Note: the PDK is modified. The flow below ran on IHP SG13G2 with a modified .lib file, in which the cells' delays, pin capacitances and power were randomly rescaled. The results are therefore not those of the original IHP SG13G2. The other PDK files (.lef, .gds, wire RC) are unchanged.

### src/rtl/riscv_isa_pkg.sv
// Shared RV32I encoding constants for the encoder and the decoder side.
// Holds the format class codes, base opcodes, encoder FSM states and the field bundle.
package riscv_isa_pkg;

  localparam logic [2:0] CLS_LOAD   = 3'd0;
  localparam logic [2:0] CLS_ALUI   = 3'd1;
  localparam logic [2:0] CLS_JALR   = 3'd2;
  localparam logic [2:0] CLS_BRANCH = 3'd3;
  localparam logic [2:0] CLS_STORE  = 3'd4;
  localparam logic [2:0] CLS_JAL    = 3'd5;
  localparam logic [2:0] CLS_R      = 3'd6;

  localparam logic [6:0] OP_LOAD   = 7'b0000011;
  localparam logic [6:0] OP_ALUI   = 7'b0010011;
  localparam logic [6:0] OP_JALR   = 7'b1100111;
  localparam logic [6:0] OP_STORE  = 7'b0100011;
  localparam logic [6:0] OP_BRANCH = 7'b1100011;
  localparam logic [6:0] OP_JAL    = 7'b1101111;
  localparam logic [6:0] OP_R      = 7'b0110011;

  typedef enum logic [1:0] {
    ST_IDLE,
    ST_ENC,
    ST_WRITE,
    ST_FULL
  } enc_state_t;

  typedef struct packed {
    logic [2:0]  cls;
    logic [4:0]  rd;
    logic [4:0]  rs1;
    logic [4:0]  rs2;
    logic [2:0]  funct3;
    logic [20:0] imm;
  } enc_fields_t;

  // Class 7 has no opcode and maps to zero.
  function automatic logic [6:0] cls_opcode(input logic [2:0] cls);
    logic [6:0] op;
    case (cls)
      CLS_LOAD:   op = OP_LOAD;
      CLS_ALUI:   op = OP_ALUI;
      CLS_JALR:   op = OP_JALR;
      CLS_BRANCH: op = OP_BRANCH;
      CLS_STORE:  op = OP_STORE;
      CLS_JAL:    op = OP_JAL;
      CLS_R:      op = OP_R;
      default:    op = 7'b0000000;
    endcase
    return op;
  endfunction

endpackage

### src/rtl/instr_encoder_imm_packer.sv
// Scatters a signed immediate into its RV32I instruction bit positions and range-checks it.
// Class R is legal only when INSTR_ENCODER_RTYPE_EN is defined.
module imm_packer
  import riscv_isa_pkg::*;
(
  input  logic [2:0]  cls,
  input  logic [20:0] imm,
  output logic [31:0] imm_bits,
  output logic        legal
);

  logic fits12;
  logic fits13;

  // Every bit above the format's sign bit must be a copy of that sign bit.
  assign fits12 = (imm[20:11] == {10{imm[11]}});
  assign fits13 = (imm[20:12] == {9{imm[12]}});

  always_comb begin
    imm_bits = '0;
    legal    = 1'b0;
    case (cls)
      CLS_LOAD, CLS_ALUI, CLS_JALR: begin
        imm_bits[31:20] = imm[11:0];
        legal           = fits12;
      end
      CLS_STORE: begin
        imm_bits[31:25] = imm[11:5];
        imm_bits[11:7]  = imm[4:0];
        legal           = fits12;
      end
      CLS_BRANCH: begin
        imm_bits[31]    = imm[12];
        imm_bits[30:25] = imm[10:5];
        imm_bits[11:8]  = imm[4:1];
        imm_bits[7]     = imm[11];
        legal           = fits13 && !imm[0];
      end
      CLS_JAL: begin
        imm_bits[31]    = imm[20];
        imm_bits[30:21] = imm[10:1];
        imm_bits[20]    = imm[11];
        imm_bits[19:12] = imm[19:12];
        legal           = !imm[0];
      end
`ifdef INSTR_ENCODER_RTYPE_EN
      CLS_R: begin
        legal = 1'b1;
      end
`endif
      default: begin
        legal = 1'b0;
      end
    endcase
  end

endmodule

### src/rtl/instr_encoder.sv
// Program loader: packs decoded fields into RV32I words and writes them to sequential addresses.
// Define INSTR_ENCODER_RTYPE_EN to accept class R bundles; otherwise they are rejected.
module instr_encoder
  import riscv_isa_pkg::*;
#(
  parameter int ADDR_W    = 8,
  parameter int BASE_ADDR = 0
) (
  input  logic              clk,
  input  logic              reset,
  input  logic              start,
  input  logic              in_valid,
  output logic              in_ready,
  input  logic [2:0]        cls,
  input  logic [4:0]        rd,
  input  logic [4:0]        rs1,
  input  logic [4:0]        rs2,
  input  logic [2:0]        funct3,
  input  logic [6:0]        funct7,
  input  logic [20:0]       imm,
  output logic              mem_we,
  output logic [ADDR_W-1:0] mem_addr,
  output logic [31:0]       mem_wdata,
  output logic [ADDR_W:0]   count,
  output logic              err,
  output logic              full
);

  localparam logic [ADDR_W-1:0] BASE = ADDR_W'(BASE_ADDR);
  localparam logic [ADDR_W-1:0] LAST = {ADDR_W{1'b1}};

  enc_state_t  state;
  enc_state_t  next_state;
  enc_fields_t fld;
  logic [31:0] imm_bits;
  logic        imm_legal;
  logic [31:0] word;
  logic        we_q;
  logic        accept;

`ifdef INSTR_ENCODER_RTYPE_EN
  logic [6:0] funct7_q;
`else
  logic unused_funct7;
  assign unused_funct7 = ^funct7;
`endif

  assign accept = (state == ST_IDLE) && in_ready && in_valid && !start;

  // A start pulse aborts a write already in flight.
  assign mem_we = we_q && !start;

  imm_packer u_imm_packer (
    .cls      (fld.cls),
    .imm      (fld.imm),
    .imm_bits (imm_bits),
    .legal    (imm_legal)
  );

  always_comb begin
    word      = imm_bits;
    word[6:0] = cls_opcode(fld.cls);
    case (fld.cls)
      CLS_LOAD, CLS_ALUI: begin
        word[19:15] = fld.rs1;
        word[14:12] = fld.funct3;
        word[11:7]  = fld.rd;
      end
      CLS_JALR: begin
        word[19:15] = fld.rs1;
        word[11:7]  = fld.rd;
      end
      CLS_STORE, CLS_BRANCH: begin
        word[24:20] = fld.rs2;
        word[19:15] = fld.rs1;
        word[14:12] = fld.funct3;
      end
      CLS_JAL: begin
        word[11:7] = fld.rd;
      end
`ifdef INSTR_ENCODER_RTYPE_EN
      CLS_R: begin
        word[31:25] = funct7_q;
        word[24:20] = fld.rs2;
        word[19:15] = fld.rs1;
        word[14:12] = fld.funct3;
        word[11:7]  = fld.rd;
      end
`endif
      default: begin
        word = '0;
      end
    endcase
  end

  always_comb begin
    next_state = state;
    case (state)
      ST_IDLE:  if (accept) next_state = ST_ENC;
      ST_ENC:   next_state = imm_legal ? ST_WRITE : ST_IDLE;
      ST_WRITE: next_state = (mem_addr == LAST) ? ST_FULL : ST_IDLE;
      ST_FULL:  next_state = ST_FULL;
      default:  next_state = ST_IDLE;
    endcase
    if (start) next_state = ST_IDLE;
  end

  // Handshake and status flags are registered so they are all low while reset is held.
  always_ff @(posedge clk or posedge reset) begin
    if (reset) begin
      state     <= ST_IDLE;
      fld       <= '0;
      in_ready  <= 1'b0;
      we_q      <= 1'b0;
      full      <= 1'b0;
      mem_addr  <= BASE;
      mem_wdata <= '0;
      count     <= '0;
      err       <= 1'b0;
`ifdef INSTR_ENCODER_RTYPE_EN
      funct7_q  <= '0;
`endif
    end else begin
      state    <= next_state;
      in_ready <= (next_state == ST_IDLE);
      we_q     <= (next_state == ST_WRITE);
      full     <= (next_state == ST_FULL);
      if (accept) begin
        fld <= '{cls: cls, rd: rd, rs1: rs1, rs2: rs2, funct3: funct3, imm: imm};
`ifdef INSTR_ENCODER_RTYPE_EN
        funct7_q <= funct7;
`endif
      end
      if (start) begin
        mem_addr <= BASE;
        count    <= '0;
        err      <= 1'b0;
      end else begin
        case (state)
          ST_ENC: begin
            if (imm_legal) mem_wdata <= word;
            else           err       <= 1'b1;
          end
          ST_WRITE: begin
            count <= count + 1'b1;
            if (mem_addr != LAST) mem_addr <= mem_addr + 1'b1;
          end
          default: begin
          end
        endcase
      end
    end
  end

endmodule

### config.mk
export PLATFORM = ihp-sg13g2
export DESIGN_NAME = instr_encoder
export DESIGN_NICKNAME = d
export VERILOG_FILES = /design/src/rtl/riscv_isa_pkg.sv /design/src/rtl/instr_encoder_imm_packer.sv /design/src/rtl/instr_encoder.sv
export SDC_FILE = /design/constraint.sdc
export NUM_CORES = 1
export LEC_CHECK = 0
export ABC_AREA = 0
export BUFFER_PORTS_ARGS = -buffer_cell sg13g2_buf_2
export CELL_PAD_IN_SITES_DETAIL_PLACEMENT = 0
export CELL_PAD_IN_SITES_GLOBAL_PLACEMENT = 2
export CORE_MARGIN = 20
export CORE_UTILIZATION = 34
export DETAILED_ROUTE_END_ITERATION = 7
export LIB_FILES = /design/modified/sg13g2_stdcell_typ_1p20V_25C.lib
export PLACE_DENSITY = 0.81
export SLEW_MARGIN = 20
export SYNTH_ARGS = -nofsm -noshare
export SYNTH_HDL_FRONTEND = slang
export SYNTH_SLANG_ARGS = --single-unit
### constraint.sdc
create_clock -name clk -period 1.8 [get_ports clk]
set_input_delay 0.18 -clock clk [delete_from_list [all_inputs] [get_ports clk]]
set_output_delay 0.18 -clock clk [all_outputs]
set_load 0.005 [all_outputs]
### ihp-sg13g2_excerpts/config.mk
# Excerpt of ihp-sg13g2/config.mk
# The design's config.mk overrides what is set with ?=.
export DONT_USE_CELLS += \
sg13g2_lgcp_1 \
sg13g2_sighold \
sg13g2_slgcp_1 \
sg13g2_dfrbp_2
export IO_PLACER_V ?= Metal2
export IO_PLACER_H ?= Metal3
export MIN_ROUTING_LAYER    ?= Metal2
export MAX_ROUTING_LAYER    ?= Metal5
### ihp-sg13g2_excerpts/tech.lef
# Excerpt of ihp-sg13g2/lef/sg13g2_tech.lef
LAYER Metal2
  TYPE ROUTING ;
  DIRECTION VERTICAL ;
  PITCH 0.48 ;
  WIDTH 0.20 ;
END Metal2
LAYER Metal3
  TYPE ROUTING ;
  DIRECTION HORIZONTAL ;
  PITCH 0.42 ;
  WIDTH 0.20 ;
END Metal3
LAYER Metal4
  TYPE ROUTING ;
  DIRECTION VERTICAL ;
  PITCH 0.48 ;
  WIDTH 0.20 ;
END Metal4
LAYER Metal5
  TYPE ROUTING ;
  DIRECTION HORIZONTAL ;
  PITCH 0.42 ;
  WIDTH 0.20 ;
END Metal5
# Excerpt of ihp-sg13g2/lef/sg13g2_stdcell.lef
SITE CoreSite
  CLASS CORE ;
  SIZE 0.48 BY 3.78 ;
END CoreSite
### ihp-sg13g2_excerpts/setRC.tcl
# Excerpt of ihp-sg13g2/setRC.tcl
# Resistance in kohm and capacitance in pF, per um of wire. Final timing uses extracted values instead.
set_layer_rc -layer Metal2 -resistance 2.53519E-03 -capacitance 1.69121E-04
set_layer_rc -layer Metal3 -resistance 1.54329E-03 -capacitance 1.82832E-04
set_layer_rc -layer Metal4 -resistance 6.31424E-04 -capacitance 1.66454E-04
set_layer_rc -layer Metal5 -resistance 6.84051E-04 -capacitance 8.57431E-05
set_wire_rc -signal -resistance 2.07259E-03 -capacitance 1.73072E-04
set_wire_rc -clock -resistance 2.48603E-03 -capacitance 1.44812E-04
### ihp-sg13g2_excerpts/modified/cells.lib
/* Modified .lib (not the original IHP SG13G2 values) */
/* Excerpt of the modified library that the flow read. Cells: for some kinds of gate, the type with
   the most instances after synthesis (run 1). Some cells of the worst setup path after layout (run
   1) are included. Some of that path's arcs have their delay table, with only the index points near
   the path's slews and loads. Of an arc's conditions, only those that set its delay on the path are
   kept. Further tables are examples, with their first few index points only. Other cells,
   attributes and tables are omitted. */
/* /design/modified/sg13g2_stdcell_typ_1p20V_25C.lib (modified) */
library (sg13g2_stdcell_typ_1p20V_25C) {
  delay_model : table_lookup;
  capacitive_load_unit (1,pf);
  leakage_power_unit : "1pW";
  time_unit : "1ns";
  voltage_unit : "1V";
  nom_voltage : 1.2;
  power_lut_template (POWER_7x7ds1) {
    variable_1 : input_transition_time;
    variable_2 : total_output_net_capacitance;
  }
  lu_table_template (TIMING_DELAY_7x7ds1) {
    variable_1 : input_net_transition;
    variable_2 : total_output_net_capacitance;
  }
  power_lut_template (passive_POWER_7x1ds1) {
    variable_1 : input_transition_time;
  }
  cell (sg13g2_a22oi_1) {
    area : 10.8486;
    cell_leakage_power : 124.979;
    pin (Y) {
      direction : "output";
      function : "!((A1*A2)+(B1*B2))";
      timing () {
        related_pin : "B1";
        timing_sense : negative_unate;
        timing_type : combinational;
        when : "(A1 * !A2)";
        cell_fall (TIMING_DELAY_7x7ds1) {
          index_1 ("0.3294, 0.6408");
          index_2 ("0.001, 0.0234");
          values ( \
            "0.115207, 0.286009", \
            "0.145977, 0.377046" \
          );
        }
      }
    }
    pin (A1) {
      direction : "input";
      capacitance : 0.00381744;
    }
    pin (A2) {
      direction : "input";
      capacitance : 0.0038077;
    }
    pin (B1) {
      direction : "input";
      capacitance : 0.00373658;
    }
    pin (B2) {
      direction : "input";
      capacitance : 0.00370893;
    }
  }
  cell (sg13g2_and2_1) {
    area : 9.072;
    cell_leakage_power : 81.1899;
    pin (X) {
      direction : "output";
      function : "(A*B)";
      timing () {
        related_pin : "A";
        timing_sense : positive_unate;
        timing_type : combinational;
        cell_rise (TIMING_DELAY_7x7ds1) {
          index_1 ("0.0186, 0.0966, 0.174");
          index_2 ("0.001, 0.0234, 0.039");
          values ( \
            "0.0835348, 0.170203, 0.225269", \
            "0.124094, 0.211989, 0.266959", \
            "0.15071, 0.239646, 0.2949" \
          );
        }
      }
    }
    pin (A) {
      direction : "input";
      capacitance : 0.00233916;
    }
    pin (B) {
      direction : "input";
      capacitance : 0.00233323;
    }
  }
  cell (sg13g2_buf_1) {
    area : 7.2576;
    cell_leakage_power : 111.42;
    pin (X) {
      direction : "output";
      function : "A";
      timing () {
        related_pin : "A";
        timing_sense : positive_unate;
        timing_type : combinational;
        cell_rise (TIMING_DELAY_7x7ds1) {
          index_1 ("0.0186, 0.0966, 0.174");
          index_2 ("0.001, 0.0234, 0.039, 0.0648, 0.108");
          values ( \
            "0.0710723, 0.1649, 0.227214, 0.330071, 0.501886", \
            "0.118653, 0.213396, 0.275811, 0.378507, 0.550584", \
            "0.148417, 0.244214, 0.30651, 0.409379, 0.581226" \
          );
        }
      }
    }
    pin (A) {
      direction : "input";
      capacitance : 0.0024671;
    }
  }
  cell (sg13g2_dfrbpq_1) {
    area : 48.9888;
    cell_leakage_power : 449.254;
    pin (Q) {
      direction : "output";
      function : "IQ";
      timing () {
        related_pin : "CLK";
        timing_sense : non_unate;
        timing_type : rising_edge;
        cell_rise (TIMING_DELAY_7x7ds1) {
          index_1 ("0.0186, 0.0966");
          index_2 ("0.0234, 0.039");
          values ( \
            "0.17946, 0.214546", \
            "0.210359, 0.245539" \
          );
        }
      }
    }
    pin (CLK) {
      direction : "input";
      capacitance : 0.00246502;
      internal_power () {
        rise_power (passive_POWER_7x1ds1) {
          index_1 ("0.0186, 0.0966");
          values ( \
            "0.0107154, 0.0103407" \
          );
        }
      }
    }
    pin (D) {
      direction : "input";
      capacitance : 0.00126346;
    }
    pin (RESET_B) {
      direction : "input";
      capacitance : 0.00452713;
    }
    ff (IQ,IQN) {
      clear : "RESET_B'";
      clocked_on : "CLK";
      next_state : "D";
    }
  }
  cell (sg13g2_inv_1) {
    area : 5.4432;
    cell_leakage_power : 59.223;
    pin (Y) {
      direction : "output";
      function : "!(A)";
      timing () {
        related_pin : "A";
        timing_sense : negative_unate;
        timing_type : combinational;
        cell_rise (TIMING_DELAY_7x7ds1) {
          index_1 ("0.0186, 0.0966");
          index_2 ("0.001, 0.0234, 0.039");
          values ( \
            "0.0205647, 0.0848969, 0.128137", \
            "0.0398334, 0.127379, 0.172342" \
          );
        }
      }
    }
    pin (A) {
      direction : "input";
      capacitance : 0.00289612;
    }
  }
  cell (sg13g2_mux2_1) {
    area : 18.144;
    cell_leakage_power : 152.73;
    pin (X) {
      direction : "output";
      function : "(!S*A0)+(S*A1)";
      timing () {
        related_pin : "A1";
        timing_sense : positive_unate;
        timing_type : combinational;
        cell_rise (TIMING_DELAY_7x7ds1) {
          index_1 ("0.0186, 0.0966, 0.174");
          index_2 ("0.001, 0.0234");
          values ( \
            "0.0821147, 0.163372", \
            "0.118637, 0.20171", \
            "0.143125, 0.229002" \
          );
        }
      }
      internal_power () {
        related_pin : "S";
        rise_power (POWER_7x7ds1) {
          index_1 ("0.0186, 0.0966");
          index_2 ("0.001, 0.0234, 0.039");
          values ( \
            "0.00907677, 0.00945737, 0.00948487", \
            "0.00898543, 0.00934673, 0.00940513" \
          );
        }
      }
    }
    pin (A0) {
      direction : "input";
      capacitance : 0.00278055;
    }
    pin (A1) {
      direction : "input";
      capacitance : 0.00288461;
    }
    pin (S) {
      direction : "input";
      capacitance : 0.00505031;
    }
  }
  cell (sg13g2_nand2_1) {
    area : 7.2576;
    cell_leakage_power : 63.3716;
    pin (Y) {
      direction : "output";
      function : "!(A*B)";
      timing () {
        related_pin : "A";
        timing_sense : negative_unate;
        timing_type : combinational;
        cell_rise (TIMING_DELAY_7x7ds1) {
          index_1 ("0.0186, 0.0966");
          index_2 ("0.001, 0.0234");
          values ( \
            "0.0245354, 0.0938091", \
            "0.047202, 0.139874" \
          );
        }
      }
    }
    pin (A) {
      direction : "input";
      capacitance : 0.00288593;
    }
    pin (B) {
      direction : "input";
      capacitance : 0.00297812;
    }
  }
  cell (sg13g2_nor2_1) {
    area : 7.2576;
    cell_leakage_power : 66.3388;
    pin (Y) {
      direction : "output";
      function : "!(A+B)";
    }
    pin (A) {
      direction : "input";
      capacitance : 0.00261498;
    }
    pin (B) {
      direction : "input";
      capacitance : 0.00251039;
    }
  }
  cell (sg13g2_nor2b_1) {
    area : 9.072;
    pin (Y) {
      direction : "output";
      function : "!(A+!B_N)";
      timing () {
        related_pin : "B_N";
        timing_sense : positive_unate;
        timing_type : combinational;
        cell_rise (TIMING_DELAY_7x7ds1) {
          index_1 ("0.0966, 0.174, 0.3294");
          index_2 ("0.001, 0.0234, 0.039, 0.0648");
          values ( \
            "0.143383, 0.3223, 0.444796, 0.646781", \
            "0.172705, 0.351867, 0.474319, 0.67645", \
            "0.214418, 0.394662, 0.5174, 0.719575" \
          );
        }
      }
    }
    pin (A) {
      direction : "input";
      capacitance : 0.00251419;
    }
    pin (B_N) {
      direction : "input";
      capacitance : 0.0019487;
    }
  }
  cell (sg13g2_o21ai_1) {
    area : 9.072;
    cell_leakage_power : 119.042;
    pin (Y) {
      direction : "output";
      function : "!((A1+A2)*B1)";
      timing () {
        related_pin : "B1";
        timing_sense : negative_unate;
        timing_type : combinational;
        when : "(!A1 * A2)";
        cell_rise (TIMING_DELAY_7x7ds1) {
          index_1 ("0.0186, 0.0966");
          index_2 ("0.001, 0.0234");
          values ( \
            "0.0201827, 0.0799745", \
            "0.0384938, 0.113387" \
          );
        }
      }
      internal_power () {
        related_pin : "B1";
        rise_power (POWER_7x7ds1) {
          index_1 ("0.0186, 0.0966, 0.174");
          index_2 ("0.001, 0.0234");
          values ( \
            "0.00289992, 0.00377931", \
            "0.0026373, 0.00337515", \
            "0.0028912, 0.00312745" \
          );
        }
      }
    }
    pin (A1) {
      direction : "input";
      capacitance : 0.00367499;
    }
    pin (A2) {
      direction : "input";
      capacitance : 0.00364125;
    }
    pin (B1) {
      direction : "input";
      capacitance : 0.0034985;
    }
  }
  cell (sg13g2_or2_1) {
    area : 9.072;
    cell_leakage_power : 55.1496;
    pin (X) {
      direction : "output";
      function : "(A+B)";
      timing () {
        related_pin : "B";
        timing_sense : positive_unate;
        timing_type : combinational;
        cell_fall (TIMING_DELAY_7x7ds1) {
          index_1 ("0.0966, 0.174");
          index_2 ("0.001, 0.0234");
          values ( \
            "0.0943816, 0.146897", \
            "0.112516, 0.166243" \
          );
        }
      }
    }
    pin (A) {
      direction : "input";
      capacitance : 0.00266625;
    }
    pin (B) {
      direction : "input";
      capacitance : 0.00248089;
    }
  }
  cell (sg13g2_xor2_1) {
    area : 14.5152;
    cell_leakage_power : 96.1048;
    pin (X) {
      direction : "output";
      function : "(A^B)";
      timing () {
        related_pin : "A";
        timing_sense : non_unate;
        timing_type : combinational;
        cell_rise (TIMING_DELAY_7x7ds1) {
          index_1 ("0.0186, 0.0966");
          index_2 ("0.001, 0.0234");
          values ( \
            "0.0804549, 0.261214", \
            "0.119655, 0.306561" \
          );
        }
      }
    }
    pin (A) {
      direction : "input";
      capacitance : 0.00563036;
    }
    pin (B) {
      direction : "input";
      capacitance : 0.0050329;
    }
  }
}
Results with the modified .lib:
# Word level (Yosys, flattened, before mapping)
# Index checks and enable logic that the tools add are counted.
# word_totals
in_bits	53
register_bits	97
elab_cells	82
# op_classes
bitwise	1
eq_ne	16
reduce_logical	24
mux	25
add_sub_neg	2
# op_table
operator	n
5-bit case mux with 2 select lines	5
7-bit case mux with 7 select lines	1
8-bit 2-to-1 mux	4
7-bit case mux with 3 select lines	1
9-bit 2-to-1 mux	2
7-bit 2-to-1 mux	2
4-bit OR reduction	3
9-bit by 1-bit adder with 9-bit output (second input constant)	1
3-bit equality test (second input constant)	3
9-bit equality test	1
8-bit by 1-bit adder with 8-bit output (second input constant)	1
2-bit equality test (second input constant)	4
8-bit equality test	1
8-bit equality test (second input constant)	1
2-bit 2-to-1 mux	4
8-bit != test (second input constant)	1
2-bit case mux with 4 select lines	1
3-bit by 2-bit equality test with 1-bit output (second input constant)	2
3-bit case mux with 2 select lines	1
2-bit nonzero test	3
6-bit OR reduction	1
1-bit logical AND	5
5-bit OR reduction	1
2-bit zero test	2
other kinds (12)	17

# Longest topological paths before layout
# Gate-level depths: netlist (run 1).
# logic_depth
word_depth	8
depth_mapped	8
mapped_depth_nobuf	5

# Cells and area by module
# From an unflattened synthesis (run 1), not the netlist that was laid out.
# unflattened
cells_unflattened	425
area_unflattened_um2	8352.7
# by_module_without_submodules
module	instances	cells_per_inst	area_per_inst_um2
instr_encoder	1	352	7667.0
imm_packer	1	73	685.8

# Worst setup path before layout (run 1)
# OpenSTA, ideal clock, no wires.
# synth_path
kind	reg2reg
start	reg fld[39] (netlist name)
end	reg mem_wdata[31]
setup_time_ns	0.100
stages_incl_launch_ff	9
arrival_time_ns	1.340
path_buffers	3
period_less_slack_ns	1.440
setup_slack_ns	0.360
required_ns	1.700
cell_sequence	dfrbpq_1 > buf_8 > and2_2 > buf_8 > o21ai_1 > nand4_1 > a21oi_2 > buf_8 > mux2_1
# synth_via
elab_chain_len	4
elab_cells_between_ends	12
cone_classes	5 x eq/ne; 3 x mux; 4 x reduce/logical
# synth_rtl
item	line	source
start, declared	instr_encoder.sv:34	enc_fields_t fld;
start signal, assigned	instr_encoder.sv:129	fld <= '{cls: cls, rd: rd, rs1: rs1, rs2: rs2, funct3: funct3, imm: imm};
3-bit by 1-bit equality test with 1-bit output, or another cell as far along	instr_encoder_imm_packer.sv:22, instr_encoder.sv:63	
4-bit OR reduction (no line)	-	
1-bit case mux with 3 select lines / 7-bit case mux with 3 select lines (equally long branches)	instr_encoder_imm_packer.sv:22	case (cls)
3-bit AND reduction (no line) / 7-bit 2-to-1 mux (equally long branches)	-	
end signal, assigned	instr_encoder.sv:141	if (imm_legal) mem_wdata <= word;
end, declared	instr_encoder.sv:23	output logic [31:0] mem_wdata,
# Several ways; a longest one is shown, not always the timed one.
# A chain may end at the register's enable or synchronous reset.

# Final worst setup path (run 1)
# layout_path
start	reg fld[41] (netlist name)
end	reg mem_wdata[7]
# layout_via
elab_chain_len	4
elab_cells_between_ends	13
cone_classes	5 x eq/ne; 3 x mux; 5 x reduce/logical
# layout_rtl
item	line
3-bit by 1-bit equality test with 1-bit output, or another cell as far along	instr_encoder_imm_packer.sv:22, instr_encoder.sv:63
4-bit OR reduction (no line)	-
1-bit case mux with 3 select lines	instr_encoder_imm_packer.sv:22
3-bit AND reduction (no line)	-
# Several ways; a longest one is shown, not always the timed one.

# Use of the excerpt's cells after synthesis (run 1)
# synth_cells_by_type
lib_cell	n	area_um2
dfrbpq_1	96	4702.9
mux2_1	68	1233.8
nor2_1	31	225.0
o21ai_1	30	272.2
a22oi_1	24	260.4
nand2_1	23	166.9
buf_1	14	101.6
inv_1	13	70.8
or2_1	9	81.6
xor2_1	8	116.1
and2_1	8	72.6
nor2b_1	5	45.4
other types (16)	55	698.5
all cells	384	8047.8

# Worst setup path after layout (run 1), arc by arc
# Extracted parasitics: loads include the wires, and delays are computed at the effective capacitance, not at the whole load.
# layout_path_start
kind	reg2reg
launch_clock_arrival_ns	0.4640
# layout_arcs
lib_cell	arc	edge_in_out	input_wire_delay_ns	input_transition_ns	fanout	load_pF	cell_delay_ns
dfrbpq_1	CLK to Q	rise to rise	0.0000	0.0474	6	0.0254	0.1953
buf_1	A to X	rise to rise	0.0003	0.0883	5	0.0230	0.2065
buf_1	A to X	rise to rise	0.0002	0.1438	8	0.0410	0.3019
nor2b_1	B_N to Y	rise to rise	0.0006	0.2462	7	0.0364	0.4739
a22oi_1	B1 to Y	rise to fall	0.0005	0.4292	1	0.0036	0.1468
or2_1	B to X	fall to fall	0.0000	0.1162	1	0.0049	0.1081
o21ai_1	B1 to Y	fall to rise	0.0000	0.0278	1	0.0053	0.0341
mux2_1	A1 to X	rise to rise	0.0001	0.0775	1	0.0031	0.1176
# layout_path_end
arrival_time_ns	2.0498
required_ns	2.1708
setup_slack_ns	0.1209

Results with the modified .lib:
==> key figures, run 1 <==
Logic synthesis
  – Mapped Avg Cell Area: 21.0 µm²
  – Top post-synthesis cells by area: dfrbpq_1 58%, mux2_1 15%, o21ai_1 3.4%
  – Synth top cells by count: 96 x dfrbpq_1, 68 x mux2_1, 31 x nor2_1, 30 x o21ai_1, 24 x a22oi_1
  – Ys Warns: 1
  – Share of the synthesized area in the top cell type: 0.584
  – Register area share after synthesis: 0.584
  – Ys flop type: dfrbpq_1
  – Yosys cell types: 28
  – Synth Cell Area: 0.00805 mm²
  – Syn_nets: 437
  – Most frequent cell after synthesis: dfrbpq_1
  – Post-Syn Instances: 384
  – Synth Register Bits: 96
  – Synth area leader: dfrbpq_1

Worst setup path
  – CP delay by family, top: simple AND/OR/NAND/NOR gates
  – Worst-path fanout max: 8
  – Critical Path AT: 2.05 ns
  – WP buf/inv: 2
  – Worst path slowest cell: nor2b_1
  – Crit-path cells: buf_1, buf_1, nor2b_1, a22oi_1, or2_1, o21ai_1, mux2_1
  – Critical Path Max Stage Delay: 0.47 ns
  – Setup crit end kind: flop
  – Critical path class: reg2reg
  – CP most frequent cell: buf_1
  – CP required: 2.17 ns
  – Startpoint Class: flop
  – R2R setup slack: 0.12 ns

Timing
  – Slew Limit Fails: 0
  – Layout Skew: 0.00377 ns
  – Fin crit period: 1.68 ns
  – Max-fanout violation count: 1
  – Worst-margin pin slew: 0.508 ns
  – Worst slew margin: 0.797
  – Worst Slack Setup Final: 0.121 ns
  – RSZ-0062 raised after global routing: no
  – Fin crit share: 0.933
  – Final hold violation count: 0
  – Total negative slack: 0 ns
  – Final setup vio count: 0
  – Fmax: 596 MHz

Global route
  – Gr ovfl total: 0
  – Global-route wire length before repair: 25000 µm
  – Initial antenna violation count: 0
  – Total track usage: 0.0604
  – Largest net degree at the start of global routing: 17
  – Vias in the first global route: 3647

Routing
  – Via count: 3345
  – Drt via density: 5.86
  – First drt pass iteration count: 4
  – Wire length per cell: 28.9 µm
  – Antenna viol nets, final: 0
  – Starting DRT DRC Count: 114
  – DRC viols: 0
  – Detailed Route WL: 16500 µm

Placed design
  – Detailed Place HPWL: 12600 µm
  – GP Congestion: 0.539
  – Pre-CTS setup slack: 0.172 ns
  – PortBufs: 98

Cells and area
  – Layout area overhead: 32.2%
  – Diode count: 0
  – Fillers: 1312
  – Share of layout cells above drive strength 1: 0.238
  – Final-stage net count: 626

Clock tree
  – Clock buffer depth: 2
  – CTS tree: done
  – Clock sink count: 96
  – H-Tree Depth: 4
  – Clock Root Buffer: buf_8
  – Post-CTS Setup Bufs: 0
  – Worst-Skew Late Latency: 0.47 ns
  – CTS Buf Count: 17
  – Clock-pin slew on the worst setup and hold paths: 0.05 ns

Floorplanning
  – Die W: 194 µm
  – Cell Rows: 39
  – Initial core utilization: 0.355
  – Die Height: 194 µm
  – Core Region: 0.0226 mm²
  – Top-Level Pins: 106
  – Tapcell Cnt: 0
  – Die Area: 0.0376 mm²

Hold path
  – Hold Path Class: in2reg

Run
  – Max_cap viols: 0

Status
  – Status: finished, violations left
  – Failing checks: max-fanout violations

Power
  – Pleak: 585 nW
  – Maximum vdd drop: 12500 µV
  – Pwr Density: 663 mW/mm²
==> worst min-delay path, stage by stage <==
cell      delay, ns
buf_2          0.09
nand2b_1       0.05
nor4_2         0.08
nand2b_1       0.11
==> where the power goes <==
part	internal, mW	total [mW]	switching (mW)
clock network	1.47	2.09	0.619
logic	0.746	1.24	0.490
registers	3.47	3.73	0.260
==> per-stage QoR <==
step / cells / power, mW / instance area [µm²] / hold WS (ns) / utilization
2_1_floorplan: 384 / 4.46 / 8050 / 0.230 / -
3_3_place_gp: 511 / 4.96 / 9180 / 0.244 / 0.406
3_5_place_dp: 511 / 4.97 / 9180 / 0.245 / 0.406
4_1_cts: 571 / 7.12 / 10600 / 0.0552 / 0.470
5_1_grt: 571 / 7.35 / 10600 / 0.0846 / 0.470
6_report: 571 / 7.06 / 10600 / 0.0716 / 0.470
==> routing by layer <==
metal / wire length [µm] / up-vias / track usage / share of wire
Metal5: 0 / - / 0 / 0
Metal4: 43 / 0 / 0 / 0.0026
Metal3: 7540 / 16 / 0.0984 / 0.46
Metal2: 8910 / 1528 / 0.149 / 0.54
Metal1: - / 1801 / - / -
==> cell type report <==
cell class,instances,area (µm²),area share
Multi-Input combinational cell,254,3040,0.285
Sequential cell,96,4700,0.442
Inverter,13,70.8,0.00665
Timing Repair Buffer,191,2080,0.196
Clock buffer,17,749,0.0704
==> final timing paths <==
| path | from | to | cells after the start |
|---|---|---|---|
| min | in_valid | state[0] | 4 |
| max reg2reg | fld[41] | mem_wdata[7] | 7 |
| max | fld[41] | mem_wdata[7] | 7 |
| min reg2reg | err | err | 2 |
| min in group asynchronous | reset | mem_addr[3] | 2 |
| max in group asynchronous | reset | mem_wdata[19] | 4 |
==> cells in the final DEF, fill, tap and decap left out, drive strengths merged, types with 6 or more instances in the layout <==
| cell | synthesis | layout |
|---|---|---|
| a22oi | 24 | 24 |
| and2 | 9 | 9 |
| buf | 21 | 165 |
| dfrbpq | 96 | 96 |
| dlygate4sd3 | 0 | 43 |
| inv | 13 | 13 |
| mux2 | 68 | 68 |
| nand2 | 23 | 23 |
| nand2b | 7 | 7 |
| nand4 | 6 | 6 |
| nor2 | 31 | 31 |
| nor3 | 6 | 6 |
| o21ai | 30 | 30 |
| or2 | 9 | 9 |
| xnor2 | 7 | 7 |
| xor2 | 8 | 8 |
==> flip-flops by register name, indices dropped and copies added, names as in the netlist <==
register   cells
fld           42
mem_wdata     31
count          9
mem_addr       8
state          2
err            1
full           1
in_ready       1
we_q           1
==> cell families (layout without fill, tap and decap cells) <==
logic type / count (synthesis) / after routing / synth area share
AO/OA/AOI/OAI: 63 / 63 / 0.0792
XOR/XNOR: 15 / 15 / 0.0271
buffers and inverters: 34 / 221 / 0.0383
flip-flops: 96 / 96 / 0.584
multiplexers: 68 / 68 / 0.153
AND/OR/NAND/NOR: 108 / 108 / 0.118
==> timing repair <==
item,CTS,global route
setup endpoints to repair,0,8
hold endpoints to repair,44,0
hold buffers,43,0
gates resized for setup,0,1
(Power assumes the default switching activity.)
==> run 2, diff against run 1 <==
--- a/config.mk
+++ b/config.mk
@@ -9,6 +9,7 @@
 export BUFFER_PORTS_ARGS = -buffer_cell sg13g2_buf_2
 export CELL_PAD_IN_SITES_DETAIL_PLACEMENT = 0
 export CELL_PAD_IN_SITES_GLOBAL_PLACEMENT = 2
+export CORE_ASPECT_RATIO = 1.25
 export CORE_MARGIN = 20
 export CORE_UTILIZATION = 34
 export DETAILED_ROUTE_END_ITERATION = 7
Results with the modified .lib:
==> key figures, run 2 (synthesis gave the netlist of run 1 again) <==
Floorplanning
  – Initial core utilization: 0.353
  – Die W: 178 µm
  – Die Area: 0.0377 mm²
  – Core Region: 0.0228 mm²
  – Cell Rows: 44
  – Tapcell Cnt: 0
  – Top-Level Pins: 106
  – Die Height: 212 µm

Timing
  – Worst hold margin: 0.0710 ns
  – RSZ-0062 raised after global routing: no
  – Final setup vio count: 0
  – Fin crit period: 1.67 ns
  – Fin crit share: 0.929
  – Total negative slack: 0 ns
  – Fmax: 598 MHz
  – Layout Skew: 0.00962 ns
  – Max-fanout violation count: 1
  – Worst slew margin: 0.782
  – Worst-margin pin slew: 0.546 ns
  – Slew Limit Fails: 0
  – Final hold violation count: 0

Clock tree
  – Clock sink count: 96
  – Clock-pin slew on the worst setup and hold paths: 0.05 ns
  – Worst-Skew Late Latency: 0.47 ns
  – CTS tree: done
  – CTS Buf Count: 17
  – Clock buffer depth: 2
  – H-Tree Depth: 4
  – Clock Root Buffer: buf_8

Worst setup path
  – Worst path slowest cell: dlygate4sd3_1
  – Worst-path fanout max: 6
  – Crit-path cells: dlygate4sd3_1, buf_2, buf_1, buf_2, nor2b_1, buf_2
  – FF-to-FF Start: fld[12]
  – Reg2reg path depth: 7
  – Critical Path AT: 1.49 ns
  – Critical Path Max Stage Delay: 0.51 ns
  – R2R setup slack: 0.15 ns
  – Startpoint Class: input pin
  – Critical path class: in2out
  – CP required: 1.62 ns
  – Setup crit end kind: primary output
  – CP most frequent cell: buf_2
  – CP startpoint: start
  – Worst r2r dst: mem_wdata[11]

Placed design
  – Placement Cell Area: 0.00911 mm²
  – Detailed Place HPWL: 13000 µm
  – PortBufs: 98
  – GP Congestion: 0.512

Routing
  – Wire length per cell: 29.6 µm
  – Antenna viol nets, final: 0
  – Via count: 3360
  – Detailed Route WL: 16900 µm
  – DRC viols: 0
  – Starting DRT DRC Count: 171
  – First drt pass iteration count: 4
  – Drt via density: 5.87

Global route
  – Vias in the first global route: 3627
  – Initial antenna violation count: 0
  – Total track usage: 0.0613
  – Global-route wire length before repair: 25600 µm
  – Largest net degree at the start of global routing: 17
  – Gr ovfl total: 0

Cells and area
  – Max reg flops: 42
  – Layout area overhead: 31.4%
  – Most common cell after layout, fill and taps aside: buf_2
  – Post-layout util: 0.463
  – Diode count: 0
  – Fin area: 0.0106 mm²
  – Final-stage net count: 627
  – Most frequent cells in the layout: 105 x buf_2, 96 x dfrbpq_1, 68 x mux2_1
  – Top Registers: fld: 42 flops, mem_wdata: 31 flops, count: 9 flops
  – Share of layout cells above drive strength 1: 0.229
  – Reg with most FFs: fld

Hold path
  – Worst hold stages: 4
  – Worst Hold Endpoint: state[0]
  – Hold wc startpoint: in_valid
  – Hold Path Class: in2reg

Power
  – Maximum vdd drop: 13700 µV
  – Pwr Density: 668 mW/mm²
  – Pleak: 596 nW

Status
  – Failing checks: max-fanout violations
  – Status: finished, violations left

Run
  – Max_cap viols: 0
## run 2: cell types whose count changed in the layout (fill, tap and decap cells not counted), sizes merged
| cell | before | now |
|---|---|---|
| buf | 165 | 166 |
## run 2: cell type report
| class | instances | area [µm²] |
|---|---|---|
| timing repair buffer | 192 | 2010 |
| multi-input combinational | 254 | 3040 |
| inverter | 13 | 70.8 |
| clock buffer | 17 | 749 |
| sequential | 96 | 4700 |
| fill | 1315 | 12300 |
## run 2: worst max-delay path by stage
stage / slack [ns] / to
floorplan: 0.02 / count[0]
global placement: 0.15 / mem_wdata[29]
detailed placement: 0.10 / mem_wdata[25]
CTS: 0.06 / mem_we
global route: 0.02 / mem_wdata[10]
finish: 0.13 / mem_we
## run 2: worst max-delay path, delay by kind of cell
kind / cells / cell delay, ns
buffers and inverters: 5 / 1.21
and+or+nand+nor: 1 / 0.11
## run 2: per-layer routing
layer	vias to the layer above	global-route usage	wire length, µm	share of wire
Metal3	39	0.0913	7110	0.42
Metal5	-	0	0	0
Metal2	1515	0.162	9570	0.57
Metal4	0	0	254	0.015
Metal1	1806	-	-	-
## run 2: power by group
part	internal, mW	switching, mW
Clock	1.47	0.612
Sequential	3.47	0.261
Combinational	0.740	0.507
Total	5.68	1.38
## run 2: repair_timing
item | CTS | global route
hold buffers | 43 | 0
endpoints found under the hold margin | 44 | 0
gates resized for setup | 0 | 4
setup endpoints to repair | 0 | 19
setup buffers | 0 | 0
## run 2: stage by stage
stage | worst slack [ns] | power (mW) | cells
detailed placement | 0.102 | 4.98 | 512
CTS | 0.0627 | 7.13 | 572
global placement | 0.150 | 4.95 | 512
floorplan | 0.0234 | 4.46 | 384
finish | 0.128 | 7.06 | 572
global route | 0.0206 | 7.37 | 572
